### config.mk
export PLATFORM = asap7
export DESIGN_NAME = msh_wr_in
export DESIGN_NICKNAME = d
export VERILOG_FILES = /design/src/rtl/mesh_pkg.sv /design/src/rtl/msh_wr_in_fifo.sv /design/src/rtl/msh_wr_in.sv
export SDC_FILE = /design/constraint.sdc
export NUM_CORES = 1
export LEC_CHECK = 0
export BUFFER_PORTS_ARGS = -buffer_cell BUFx4_ASAP7_75t_R
export CORE_MARGIN = 0.75
export CORE_UTILIZATION = 56
export CORNER = BC
export DETAILED_ROUTE_END_ITERATION = 16
export GPL_TIMING_DRIVEN = 0
export PLACE_DENSITY_LB_ADDON = 0.15
export SYNTH_ARGS = -nofsm -noshare
export SYNTH_HDL_FRONTEND = slang
export SYNTH_SLANG_ARGS = --single-unit
### constraint.sdc
# times in ps, capacitances in fF
create_clock -name mclk -period 240 [get_ports mclk]
set_clock_uncertainty 10 [all_clocks]
set_input_delay 24 -clock mclk [delete_from_list [all_inputs] [get_ports mclk]]
set_output_delay 24 -clock mclk [all_outputs]
set_load 3 [all_outputs]
### src/rtl/mesh_pkg.sv
// Shared mesh definitions: write-request record and default sizes for msh_wr_in.
package mesh_pkg;

  localparam int MSH_WR_IN_DEPTH = 8;
  localparam int MSH_WR_ADDR_W   = 20;
  localparam int MSH_WR_DATA_W   = 64;

  // One buffered write request; address sits above data when packed.
  typedef struct packed {
    logic [MSH_WR_ADDR_W-1:0] addr;
    logic [MSH_WR_DATA_W-1:0] data;
  } msh_wr_req_t;

endpackage

### src/rtl/msh_wr_in_fifo.sv
// Storage and pointer logic for the msh_wr_in request buffer.
// Pointers carry one extra wrap bit: equal pointers mean empty, equal index
// with differing wrap bit means full. Storage is deliberately not reset.
module msh_wr_in_fifo
  import mesh_pkg::*;
#(
  parameter int DEPTH = MSH_WR_IN_DEPTH,
  parameter int W     = $bits(msh_wr_req_t)
) (
  input  logic         clk,
  input  logic         rst_n,
  input  logic         push,
  input  logic         pop,
  input  logic [W-1:0] wdata,
  output logic [W-1:0] rdata,
  output logic         empty,
  output logic         full
);

  localparam int IW = $clog2(DEPTH);
  localparam int PW = IW + 1;

  logic [W-1:0]  mem [DEPTH];
  logic [PW-1:0] wr_ptr;
  logic [PW-1:0] rd_ptr;
  logic          do_push;
  logic          do_pop;

  assign empty = (wr_ptr == rd_ptr);
  assign full  = (wr_ptr[IW] != rd_ptr[IW]) && (wr_ptr[IW-1:0] == rd_ptr[IW-1:0]);

  // A push into a full buffer is only accepted when the head leaves in the same cycle.
  assign do_pop  = pop & ~empty;
  assign do_push = push & (~full | do_pop);

  assign rdata = mem[rd_ptr[IW-1:0]];

  // Entry storage: written at the tail, no reset.
  always_ff @(posedge clk) begin
    if (do_push) begin
      mem[wr_ptr[IW-1:0]] <= wdata;
    end
  end

  // Pointer registers; power-of-two depth makes the wrap bit toggle naturally.
  always_ff @(posedge clk or negedge rst_n) begin
    if (!rst_n) begin
      wr_ptr <= '0;
      rd_ptr <= '0;
    end else begin
      if (do_push) wr_ptr <= wr_ptr + PW'(1);
      if (do_pop)  rd_ptr <= rd_ptr + PW'(1);
    end
  end

endmodule

### src/rtl/msh_wr_in.sv
// Mesh write-request ingress buffer. Upstream pushes under credit control (no
// back-pressure); each pop toward msh_wr_dp returns one credit a cycle later.
// Handshake: downstream transfer happens on a cycle where o_wr_vld & i_wr_rdy;
// the head stays stable while o_wr_vld=1 and i_wr_rdy=0. Upstream i_wr_vld
// is a push with no ready; pushing into a full buffer without a pop is dropped
// and sets the sticky o_ovf_err.
// Optional feature: define MSH_WR_IN_BYPASS_EN for a zero-latency path when
// the buffer is empty. Default build has a fixed one-cycle latency.
module msh_wr_in
  import mesh_pkg::*;
#(
  parameter int DEPTH  = MSH_WR_IN_DEPTH,
  parameter int ADDR_W = MSH_WR_ADDR_W,
  parameter int DATA_W = MSH_WR_DATA_W
) (
  input  logic                     mclk,
  input  logic                     mrst_n,
  input  logic                     i_wr_vld,
  input  logic [ADDR_W-1:0]        i_wr_addr,
  input  logic [DATA_W-1:0]        i_wr_data,
  output logic                     o_crd_rtn,
  output logic                     o_wr_vld,
  output logic [ADDR_W-1:0]        o_wr_addr,
  output logic [DATA_W-1:0]        o_wr_data,
  input  logic                     i_wr_rdy,
  output logic [$clog2(DEPTH):0]   o_occ,
  output logic                     o_ovf_err
);

  localparam int PW = $clog2(DEPTH) + 1;
  localparam int W  = ADDR_W + DATA_W;

  logic [W-1:0]  head;
  logic          empty;
  logic          full;
  logic          pop;
  logic          store;
  logic          drop;
  logic          byp_take;
  logic [PW-1:0] occ_q;
  logic          crd_q;
  logic          ovf_q;

  // Only a stored head can be popped; i_wr_rdy is ignored while empty.
  assign pop = ~empty & i_wr_rdy;

`ifdef MSH_WR_IN_BYPASS_EN
  // Empty buffer and an accepting consumer: the request flies straight through.
  assign byp_take = i_wr_vld & empty & i_wr_rdy;

  // Present the incoming request directly when nothing is queued.
  always_comb begin
    o_wr_vld               = ~empty | i_wr_vld;
    {o_wr_addr, o_wr_data} = head;
    if (empty) begin
      o_wr_addr = i_wr_addr;
      o_wr_data = i_wr_data;
    end
  end
`else
  assign byp_take = 1'b0;

  // Outputs come only from registered storage: no input-to-output path.
  always_comb begin
    o_wr_vld               = ~empty;
    {o_wr_addr, o_wr_data} = head;
  end
`endif

  assign store = i_wr_vld & ~byp_take & (~full | pop);
  assign drop  = i_wr_vld & full & ~pop;

  msh_wr_in_fifo #(
    .DEPTH (DEPTH),
    .W     (W)
  ) u_fifo (
    .clk   (mclk),
    .rst_n (mrst_n),
    .push  (store),
    .pop   (pop),
    .wdata ({i_wr_addr, i_wr_data}),
    .rdata (head),
    .empty (empty),
    .full  (full)
  );

  // Occupancy, credit-return pulse and sticky overflow flag.
  always_ff @(posedge mclk or negedge mrst_n) begin
    if (!mrst_n) begin
      occ_q <= '0;
      crd_q <= 1'b0;
      ovf_q <= 1'b0;
    end else begin
      case ({store, pop})
        2'b10:   occ_q <= occ_q + PW'(1);
        2'b01:   occ_q <= occ_q - PW'(1);
        default: occ_q <= occ_q;
      endcase
      crd_q <= pop | byp_take;
      if (drop) ovf_q <= 1'b1;
    end
  end

  assign o_occ     = occ_q;
  assign o_crd_rtn = crd_q;
  assign o_ovf_err = ovf_q;

endmodule

# --- Word level (Yosys, flattened, before mapping) ---
# Memories as Yosys holds them, arrays and structs flattened.
# Index checks and enable logic that the tools add are counted.
totals:
  memories: 1
  output_inout_bits: 91
  input_bits: 88
  ramBits: 672
  wordCells: 31
  ff_bits: 14
classes:
  add_sub_neg: 4
  eq_ne: 5
  bitwise: 11
  mux: 3
  reduce_logical: 2
mem_list:
  columns: ["name", "words", "width", "rd", "rd_clocked_by_memory_dff", "wr", "line", "text"]
  rows:
  - ["u_fifo.mem", 8, 84, 1, 0, 1, "msh_wr_in_fifo.sv:23", "logic [W-1:0] mem [DEPTH];"]
ops:
  columns: ["cell", "n"]
  rows:
  - ["4-bit by 1-bit adder with 4-bit output, second input constant", 3]
  - ["4-bit case mux with 2 select lines", 1]
  - ["1-bit bitwise AND", 6]
  - ["4-bit equality test", 1]
  - ["4-bit by 1-bit subtractor with 4-bit output, second input constant", 1]
  - ["3-bit equality test", 1]
  - ["1-bit inverter", 3]
  - ["2-bit by 1-bit equality test with 1-bit output, second input constant", 1]
  - ["2-bit equality test, second input constant", 1]
  - ["1-bit two-way mux", 2]
  - ["1-bit bitwise OR", 2]
  - ["2-bit nonzero test", 1]
  - ["1-bit logical AND", 1]
  - ["1-bit != test", 1]

# --- Depth between registers and ports, before layout ---
# Gate-level depths: netlist (run 1).
depth:
  depth_word: 8
  depth_mapped: 10
  ltp_nobuf: 7

# --- By module ---
# A second synthesis (run 1) with hierarchy kept.
hier_totals:
  cells_unflattened: 3890
  area_unflattened_um2: 486.724
modules_own_cells:
  columns: ["module", "cells_per_inst", "instances", "area_each_um2"]
  rows:
  - ["msh_wr_in_fifo", 3853, 1, 481.621]
  - ["msh_wr_in", 37, 1, 5.103]

# --- Worst setup path after synthesis (run 1) ---
# OpenSTA, ideal clock, no wires.
synth_path:
  path_kind: "reg2reg"
  start: "register u_fifo.wr_ptr[0]"
  end: "register occ_q[1], in the netlist o_occ[1]"
  setup_time_ps: 14.8
  required_time_ps: 215.2
  path_stages_with_launch: 10
  path_slack_ps: -21.7
  period_less_slack_ps: 261.7
  n_path_buf: 2
  arrival_ps: 237.0
  path_cell_list: "DFFASRHQNx1 BUFx3 XOR2x2 OR4x1 BUFx2 AND3x1 FAx1 AND2x2 AOI21x1 OA211x2"
synth_via:
  elab_chain_len: 7
  elab_cells_between_ends: 12
  cone_classes: "eq/ne (4); mux (1); bitwise (5); reduce/logical (2)"
synth_rtl:
  columns: ["element", "line", "text"]
  rows:
  - ["from (decl)", "msh_wr_in_fifo.sv:24", "logic [PW-1:0] wr_ptr;"]
  - ["from (signal assigned)", "msh_wr_in_fifo.sv:51", "if (do_push) wr_ptr <= wr_ptr + PW'(1);"]
  - ["4-bit equality test *", "msh_wr_in_fifo.sv:29", "assign empty = (wr_ptr == rd_ptr);"]
  - ["1-bit inverter *", null, null]
  - ["via o_wr_vld", "msh_wr_in.sv:22", "output logic o_wr_vld,"]
  - ["1-bit bitwise AND *", "msh_wr_in.sv:45", "assign pop = ~empty & i_wr_rdy;"]
  - ["1-bit bitwise OR", "msh_wr_in.sv:70", "assign store = i_wr_vld & ~byp_take & (~full | pop);"]
  - ["1-bit bitwise AND", "msh_wr_in.sv:70", null]
  - ["2-bit by 1-bit equality test with 1-bit output or 2-bit equality test (tied branches)", "msh_wr_in.sv:94", "case ({store, pop})"]
  - ["4-bit case mux with 2 select lines or 2-bit nonzero test (tied branches)", null, null]
  - ["to (signal assigned)", "msh_wr_in.sv:95", "2'b10: occ_q <= occ_q + PW'(1);"]
  - ["to (signal assigned)", "msh_wr_in.sv:96", "2'b01: occ_q <= occ_q - PW'(1);"]
  - ["to (signal assigned)", "msh_wr_in.sv:97", "default: occ_q <= occ_q;"]
  - ["to (decl)", "msh_wr_in.sv:40", "logic [PW-1:0] occ_q;"]
# Mark *: on every way through the listed nets, which the timed path passes. The rest lies on a longest branch.
# A chain may end at the register's enable or synchronous reset.

# --- Worst setup path in the final report (run 1) ---
layout_path:
  start: "register u_fifo.rd_ptr[1]"
  end: "output port o_wr_addr[3]"
layout_via:
  elab_chain_len: 1
layout_rtl:
  columns: ["element", "line", "text"]
  rows:
  - ["from (decl)", "msh_wr_in_fifo.sv:25", "logic [PW-1:0] rd_ptr;"]
  - ["from (signal assigned)", "msh_wr_in_fifo.sv:52", "if (do_pop) rd_ptr <= rd_ptr + PW'(1);"]
  - ["memory 8 x 84 bit", null, null]
  - ["to (decl)", "msh_wr_in.sv:23", "output logic [ADDR_W-1:0] o_wr_addr,"]
# Every way passes these cells.

==> results.yml, run 1 <==
critical_path:
  endpoint: "o_wr_addr[3]"
  worst_ep_required_time_ps: 206
  r2r-end: "u_fifo.mem[4][61]"
  crit_start: "u_fifo.rd_ptr[1]"
  worst_r2r_startpoint: "u_fifo.rd_ptr[1]"
  critPathArrivalTime_ps: 284
  worstPathMaxFanout: 10
  reg2reg_slack_ps: -57
  startpoint_type: "flop"
  r2r_cells: 11
  crit_type: "reg -> out"
  endpoint_kind: "output port"
flow_run:
  cap_violations: 0
die:
  initial_utilization: 0.563
  dieArea_um2: 899
  top_level_ports: 179
  die_y_um: 30.0
  die_w_um: 30.0
  coreArea_um2: 807
  row_count: 105
detailed_routing:
  vias: 33501
  antenna_left: 0
  drt-pass1-iter-count: 5
  via_per_inst: 7.54
  wl_m3_um: 5350
  drc: 0
  drt_iter0_drc: 600
  drt_wl_total_um: 11200
  route.m4.wl_um: 1270
  wl_m2_um: 4400
  wl_per_cell_um: 2.52
clocking:
  clk_latency_ps: 73
  numCtsBuffers: 37
  clockBufferDepth: 3
  htreeDepth: 2
  clk_pin_slew_ps: 18
  clock_sinks: 686
  cts_tree: "built"
  clockRootBuffer: "BUFx8"
grt:
  grt_max_degree: 26
  grt_first_pass_wirelength_um: 16200
  grt.total_usage: 0.143
  grt_pass1_vias: 29300
  overflow: 0
finish:
  nets: 4246
  fin_cells: 4443
  fillers: 4016
  area_growth_pct: 22.9
  antenna_cells: 0
  drive_above_1_share: 0.384
placement:
  gp_congestion: 0.565
  dp_hpwl_um: 7350
  place.port_buffers: 177
  dp_cells: 4017
synthesis:
  synthTopCellsByCount: "675 x AO21x1, 674 x NOR2x1, 672 x DFFHQNx1"
  synth.top_cells.by_area: "DFFHQNx1 43%, AO21x1 13%, NOR2x1 13%, OA211x2 6.5%, NAND2x1 4.9%"
  synth_most_common_cell: "AO21x1"
  avgSynthCellArea_um2: 0.128
  yosys_warnings: 1
  syn_area_um2: 454
  ys.flop_type: "DFFHQNx1"
  synth_seq_area_share: 0.443
  ys_ff_latch: 686
  synth_top_area_cell: "DFFHQNx1"
  yosys.area.top_type_share: 0.431
  synthArstFlopShare: 0.0204
  synthCells: 3564
  synth_cell_type_count: 31
outcome:
  status: "finished, violations left"
  violations: "setup timing"
power_and_ir_drop:
  p_leak_nw: 365
  powerDensity_nw_per_um2: 53600
  vdd_drop_max_mv: 14.2
timing:
  slew_headroom: 0.772
  setup_slack_ps: -78.0
  slew_viol_final: 0
  tightest_slew_ps: 72.9
  whs_ps: 4.50
  hold_viol: 0
  fin_crit_sh: 1.32
  fmax_mhz: 3150
  setup_viol: 761
  fin_crit_ps: 318
  rsz0062_at_grt: "true"
worst_hold_path:
  hold_class: "in -> async"
worst min path at each step:
stage | to
final | o_occ[2]
after global routing | u_fifo.mem[6][67]
after CTS | u_fifo.mem[7][65]
after detailed placement | o_occ[2]
after global placement | o_occ[2]
after floorplan | o_crd_rtn
cell type report:
class,count,area [um^2],share of cell area
Inverter,267,11.9,0.0213
Tap cell,263,7.67,0.0137
Clock buffer,55,13.8,0.0247
Sequential cell,686,201,0.360
Timing Repair inverter,1,0.102,0.000183
Tie cell,14,0.612,0.00110
Buffer,282,39.8,0.0713
Clock inverter,7,0.554,0.000992
Timing Repair Buffer,543,53.6,0.0959
Multi-Input combinational cell,2325,229,0.410
what timing repair did:
item / CTS / global route
gates resized for setup: 351 / 186
gates cloned: 15 / 32
endpoints found under the setup margin: 761 / 767
pin swaps: 9 / 16
endpoints found under the hold margin: 696 / 0
hold buffers: 266 / 0
setup buffers: 20 / 34
kinds of logic after synthesis:
kind of cell	synth area share
xor+xnor	0.00529
simple gates	0.219
compound gates	0.255
flops	0.443
buf+inv	0.0775
other cells	0.0000962
fa+ha+maj	0.000449
power by group:
part	total [W]	leakage, nW	internal (W)	switching, W
Sequential	0.0105	106	0.00853	0.00198
Clock	0.00313	13.9	0.00161	0.00152
Combinational	0.0163	246	0.00931	0.00698
state kept, by name (all words and copies together), names as in the netlist:
| name | cells |
|---|---|
| o_ovf_err | 1 |
| u_fifo.rd_ptr | 4 |
| o_crd_rtn | 1 |
| u_fifo.wr_ptr | 4 |
| o_occ | 4 |
| u_fifo.mem | 672 |
stage by stage:
step                      instance area (um^2)  utilization  total power, W  worst slack [ps]  TNS, ps
after global routing                       558        0.692          0.0307             -87.3   -38073
after CTS                                  545        0.675          0.0291             -72.7   -29415
after floorplan                            471            -          0.0224             -15.0    -1493
final                                      558        0.692          0.0299             -78.0   -35035
after detailed placement                   496        0.615          0.0250             -66.9   -28452
after global placement                     496        0.615          0.0249             -64.7   -28442
worst max-delay path: stages, from the launching register on:
cell and delay [ps]:
DFFASRHQNx1 44, BUFx6f 19, BUFx12f 16, BUFx12f 21, BUFx12f 16, OA211x2 23, OR3x1 24, OA21x2 15
BUFx4 20
cell usage in the layout, fill, tap and decap left out, types with 4 or more instances in the layout:
cell type / synthesis / routed
AND4x1: 5 / 5
DFFASRHQNx1: 14 / 14
OA211x2: 254 / 254
OR2x2: 84 / 84
AO21x1: 675 / 675
BUFx3: 51 / 90
OAI21x1: 86 / 86
NOR2x2: 0 / 190
BUFx6f: 21 / 134
NOR2x1: 674 / 484
AND2x2: 4 / 4
XNOR2x2: 10 / 10
INVx3: 0 / 6
BUFx4: 0 / 138
BUFx16f: 0 / 32
BUFx12f: 0 / 87
INVx1: 267 / 265
AND3x1: 5 / 5
OR3x1: 88 / 88
OA21x2: 85 / 85
BUFx8: 0 / 5
AO21x2: 80 / 80
XOR2x2: 5 / 5
DFFHQNx1: 672 / 672
BUFx4f: 11 / 41
BUFx2: 202 / 348
TIEHIx1: 1 / 14
NAND2x1: 256 / 256
per-layer routing:
layer  part of all wire  global-route usage  up-vias
M1                    -                   -    12897
M7                    0                   0        -
M4                 0.11              0.0274      165
M6              0.00018                   0        0
M2                 0.39               0.364    18341
M5                0.013              0.0132        6
M3                 0.48               0.290     2092
Note: power is estimated with default switching activity, not from simulation.
==> run 2, diff against run 1 <==
REMOVE_ABC_BUFFERS = 1   (was default)
==> run 2 against run 1 <==
Compared with the run above:
- the flow still finishes with violations (setup timing)
- via count grew 8.4%
- critical path depth is 4 higher
- global-route usage grew 1.1 points
- count of clock-buffer cells in the layout rose by 1
- final cell count increased by 2.3%
- power is 7.2% higher
- clock power rose by 6.7%
- hold slack got worse by 4.0 ps
- setup slack got worse by 32 ps
- non-clock buffer count up 89
- sequential share of layout area decreased by 1.9 points
- maximum frequency down 9.0%
==> results.yml, run 2 (synthesis results as in run 1) <==
outcome:
  status: "finished, violations left"
  violations: "setup timing"
detailed_routing:
  drt-pass1-iter-count: 4
  route.m4.wl_um: 1940
  via_per_inst: 7.99
  wl_m3_um: 6730
  drt_iter0_drc: 775
  drc: 0
  drt_wl_total_um: 13400
  wl_m2_um: 4460
  wl_per_cell_um: 2.95
  antenna_left: 0
  vias: 36308
critical_path:
  crit_type: "reg -> out"
  worstPathMaxFanout: 8
  cp_num_buf_inv: 8
  crit_path_cell_trace: "BUFx12 > BUFx12f > BUFx12f > BUFx12f > BUFx12f > BUFx12f > BUFx12f > NAND2x1 > OA211x2 > OR3x1 > OA21x2 > BUFx6f"
  endpoint: "o_wr_addr[3]"
  cpLargestDelayFamily: "buffers and inverters"
  r2r-end: "u_fifo.mem[4][46]"
  worst_r2r_startpoint: "u_fifo.rd_ptr[1]"
  crit_path_frequent_cell: "BUFx12f"
  worst_ep_required_time_ps: 206
  slowest_delay_ps: 46
  crit_slowest_cell: "DFFASRHQNx1"
  path_depth: 12
  crit_start: "u_fifo.rd_ptr[1]"
  endpoint_kind: "output port"
  critPathArrivalTime_ps: 316
  r2r_cells: 13
  startpoint_type: "flop"
  reg2reg_slack_ps: -90
finish:
  fillers: 3637
  area_growth_pct: 29.7
  drive_above_1_share: 0.389
  nets: 4344
  layout_commonest_cell: "AO21x1"
  layout_common_cells: "675 x AO21x1, 672 x DFFHQNx1, 537 x NOR2x1"
  largest_reg_flops: 672
  antenna_cells: 0
  post-route-util: 0.730
placement:
  gp_congestion: 0.534
  place.port_buffers: 178
  dp_hpwl_um: 5820
die:
  dieArea_um2: 899
  initial_utilization: 0.563
  die_w_um: 30.0
  die_y_um: 30.0
  coreArea_um2: 807
  top_level_ports: 179
  row_count: 105
timing:
  rsz0062_at_grt: "true"
  hold_viol: 0
  tightest_slew_ps: 134
  setup_slack_ps: -110
  fmax_mhz: 2860
  fin_crit_ps: 350
  slew_headroom: 0.580
  slew_viol_final: 0
  fin_crit_sh: 1.46
  setup_viol: 768
power_and_ir_drop:
  p_sw_w: 0.0112
  vdd_drop_max_mv: 13.7
  p_leak_nw: 402
  intPower_w: 0.0209
  powerDensity_nw_per_um2: 54500
  p_comb_frac: 0.569
  seq_power_share: 0.327
  switching_share: 0.349
  clock_power_share: 0.104
  power_w: 0.0321
clocking:
  clockRootBuffer: "BUFx8"
  numCtsBuffers: 36
  clock_sinks: 686
  clockBufferDepth: 3
  htreeDepth: 2
  clk_latency_ps: 71
  cts_tree: "built"
  clk_pin_slew_ps: 20
flow_run:
  cap_violations: 0
grt:
  grt.total_usage: 0.154
  grt_first_pass_wirelength_um: 17300
  overflow: 0
  grt_max_degree: 63
  grt_pass1_vias: 30540
worst_hold_path:
  hold_class: "in -> reg"
  min_from: "i_wr_data[27]"
## run 2: cell type report
type	instances	area (um^2)	area share
tie	14	0.612	0.00104
inverter	267	12.6	0.0215
timing repair inverter	5	0.642	0.00109
tap	263	7.67	0.0130
clock inverter	7	0.642	0.00109
timing repair buffer	914	123	0.209
sequential	686	201	0.342
clock buffer	56	15.1	0.0256
multi-input combinational	2331	227	0.386
## run 2: worst min-delay path, stage by stage
cell and delay (ps):
BUFx2 10, BUFx2 12, BUFx4 17, BUFx2 18
AO21x1 17
## run 2: routing by layer
metal | up-vias | share of wire | GRT usage
M5 | 2 | 0.021 | 0.0177
M1 | 13114 | - | -
M6 | 0 | 0 | 0
M2 | 19978 | 0.33 | 0.370
M3 | 2961 | 0.50 | 0.326
M4 | 253 | 0.14 | 0.0299
M7 | - | 0 | 0
## run 2: through the flow
step                      cells  worst slack [ps]  setup TNS, ps  hold slack [ps]  area (um^2)
after floorplan            3292             -2096        -978572            -2.90          432
after global placement     3733             -3354       -1305960             23.7          457
after detailed placement   3820              -180         -94468             23.7          482
after CTS                  4391              -111         -45157           0.0738          558
after global routing       4543              -120         -58647            0.827          589
final                      4543              -110         -54086            0.461          589
## run 2: how the worst min path moves through the flow
stage,end,slack [ps],cells past startpoint
floorplan,o_crd_rtn,-3,0
global placement,o_occ[2],24,1
detailed placement,o_occ[2],24,1
CTS,u_fifo.mem[3][11],0.07,5
global route,u_fifo.mem[6][41],0.8,5
finish,u_fifo.mem[6][27],0.5,5
## run 2: power by group through the flow
stage,sequential (W),combinational (W),clock [W]
floorplan,0.0105,0.00926,0
global placement,0.0105,0.00980,0
detailed placement,0.0105,0.0141,0
CTS,0.0103,0.0169,0.00332
global route,0.0106,0.0188,0.00344
finish,0.0105,0.0183,0.00334
## run 2: what timing repair did
item | in CTS | in global routing
endpoints found under the setup margin | 771 | 769
setup buffers | 131 | 105
gates resized for setup | 378 | 320
gates cloned | 90 | 64
hold buffers | 288 | 1
hold endpoints to repair | 699 | 1
pin swaps | 107 | 85
==> run 3, diff against run 2 <==
ABC_AREA = 1   (was default)
==> run 3 against run 2 <==
Compared with the run above:
- the flow still finishes with violations (setup timing)
- area after synthesis increased by 7.3%
- clock power is 6.3% lower
- die area is 6.9% higher
- critical endpoint is now o_wr_addr[11]
- largest power group unchanged
==> results.yml, run 3 <==
timing:
  fin_crit_ps: 376
  hold_viol: 0
  setup_slack_ps: -136
  fin_crit_sh: 1.57
  setup_viol: 767
  slew_headroom: 0.336
  fmax_mhz: 2660
  tightest_slew_ps: 213
  setup_tns_ps: -60736
  whs_ps: 6.88
  slew_viol_final: 0
  rsz0062_at_grt: "true"
finish:
  nets: 4489
  ff_latch_area_um2: 201
  largest_reg_flops: 672
  drive_above_1_share: 0.313
  post-route-util: 0.688
  area_growth_pct: 22.5
  layout_common_cells: "672 x DFFHQNx1, 548 x NAND2x1, 505 x AO21x1"
  layout_commonest_cell: "DFFHQNx1"
  antenna_cells: 0
  multiInputGateArea_um2: 246
  fillers: 4353
power_and_ir_drop:
  switching_share: 0.378
  seq_power_share: 0.319
  powerDensity_nw_per_um2: 48100
  vdd_drop_max_mv: 17.2
  power_w: 0.0287
  p_leak_nw: 390
  p_sw_w: 0.0109
  p_comb_frac: 0.572
  intPower_w: 0.0179
  clock_power_share: 0.109
die:
  initial_utilization: 0.562
  row_count: 109
  die_y_um: 31.0
  dieArea_um2: 961
  coreArea_um2: 868
  top_level_ports: 179
  die_w_um: 31.0
clocking:
  clock_sinks: 686
  numCtsBuffers: 37
  cts_tree: "built"
  clk_latency_ps: 74
  htreeDepth: 2
  clk_pin_slew_ps: 14
  clockBufferDepth: 3
  clockRootBuffer: "BUFx8"
outcome:
  violations: "setup timing"
  status: "finished, violations left"
detailed_routing:
  drc: 0
  vias: 37976
  antenna_left: 0
  wl_per_cell_um: 2.76
  via_per_inst: 8.09
  drt-pass1-iter-count: 4
  drt_wl_total_um: 13000
  drt_iter0_drc: 1005
grt:
  grt_first_pass_wirelength_um: 18100
  grt_max_degree: 80
  use_m4: 0.0284
  grt.m3_usage: 0.304
  use_m2: 0.368
  grt.total_usage: 0.147
  overflow: 0
  grt_pass1_vias: 32583
  busiest_layer: "M2"
critical_path:
  endpoint_kind: "output port"
  worst_ep_required_time_ps: 206
  crit_type: "reg -> out"
  critPathArrivalTime_ps: 342
  reg2reg_slack_ps: -128
  startpoint_type: "flop"
  worstPathMaxFanout: 29
synthesis:
  ys.flop_type: "DFFHQNx1"
  synthArstFlopShare: 0.0204
  yosys_warnings: 1
  synth_cell_type_count: 31
  yosys.area.top_type_share: 0.402
  synthCells: 3857
  avgSynthCellArea_um2: 0.126
  ys_ff_latch: 686
  synth.top_cells.by_area: "DFFHQNx1 40%, NAND2x1 11%, AO21x1 9.1%, OR4x1 7.0%, BUFx2 4.5%"
  synth_most_common_cell: "DFFHQNx1"
  synth_top_area_cell: "DFFHQNx1"
  syn_area_um2: 488
  synth_seq_area_share: 0.413
  synthTopCellsByCount: "672 x DFFHQNx1, 639 x NAND2x1, 505 x AO21x1"
placement:
  place.port_buffers: 178
  dp_hpwl_um: 6560
  gp_congestion: 0.537
flow_run:
  cap_violations: 0
worst_hold_path:
  hold_class: "in -> reg"
==> run 3: cell count changes in the layout (fill, tap and decap cells not counted), moves of 105 or more <==
cell | previous run | this run
NOR2x1 | 537 | 174
OR4x1 | 3 | 336
NAND2x1 | 245 | 548
OA211x2 | 254 | 13
INVx1 | 264 | 444
AO21x1 | 675 | 505
NAND2x2 | 11 | 161
AOI21x1 | 1 | 144
AO221x1 | 0 | 142
NOR2x2 | 137 | 15
OA21x2 | 85 | 190
==> run 3: worst max-delay path, cell delays in order (launching register included) <==
cell and delay (ps):
DFFASRHQNx1 46, BUFx12 23, BUFx12f 13, BUFx16f 16, CKINVDCx16 6, BUFx3 17, BUFx16f 19, BUFx12f 30
AOI21x1 12, OA22x2 23, BUFx6f 15
==> run 3: logic make-up after synthesis <==
family / count (synthesis) / share of synthesized area
simple gates: 1242 / 0.242
fa+ha+maj: 1 / 0.000419
other cells: 1 / 0.0000897
flops: 686 / 0.413
compound gates: 1108 / 0.242
xor+xnor: 17 / 0.00562
buf+inv: 802 / 0.0970
==> run 3: area by class of cell <==
cell class                      count  share of cell area
Timing Repair inverter              4            0.000635
Clock inverter                      6            0.000854
Multi-Input combinational cell   2374               0.412
Clock buffer                       57              0.0230
Inverter                          454              0.0349
Sequential cell                   686               0.337
Tap cell                          273              0.0133
Timing Repair Buffer              829               0.178
Tie cell                           14             0.00103
==> run 3: metal layers <==
layer | wire (um) | share of wire
M3 | 6320 | 0.49
M7 | 0 | 0
M4 | 1700 | 0.13
M5 | 189 | 0.015
M6 | 0 | 0
M2 | 4770 | 0.37
==> run 3: per-stage QoR <==
step	cell area [um^2]	worst slack (ps)	instances
after floorplan	461	-2293	3522
after global placement	487	-3836	3973
after detailed placement	515	-338	4068
after CTS	578	-119	4574
after global routing	597	-143	4697
final	597	-136	4697
==> run 3: power groups by stage <==
| stage | combinational, W | clock [W] | sequential, W |
|---|---|---|---|
| floorplan | 0.00936 | 0 | 0.00942 |
| global placement | 0.00972 | 0 | 0.00954 |
| detailed placement | 0.0141 | 0 | 0.00935 |
| CTS | 0.0154 | 0.00313 | 0.00915 |
| global route | 0.0170 | 0.00324 | 0.00926 |
| finish | 0.0164 | 0.00313 | 0.00917 |
==> run 3: final timing paths <==
kind                              startpoint           endpoint  cells past startpoint
max reg2reg                 u_fifo.wr_ptr[1]   u_fifo.mem[1][3]                      8
min reg2reg                u_fifo.mem[0][26]  u_fifo.mem[0][26]                      2
max                         u_fifo.rd_ptr[0]      o_wr_addr[11]                     10
min                            i_wr_data[34]  u_fifo.mem[1][34]                      5
max in group asynchronous             mrst_n   u_fifo.rd_ptr[2]                      8
min in group asynchronous             mrst_n           o_occ[0]                      7
==> run 3: timing repair <==
action,4_1_cts,5_1_grt
gates cloned,41,47
hold buffers,337,0
resized for setup,240,166
setup buffers,65,79
endpoints found under the setup margin,769,764
endpoints found under the hold margin,697,0
pin swaps,148,58
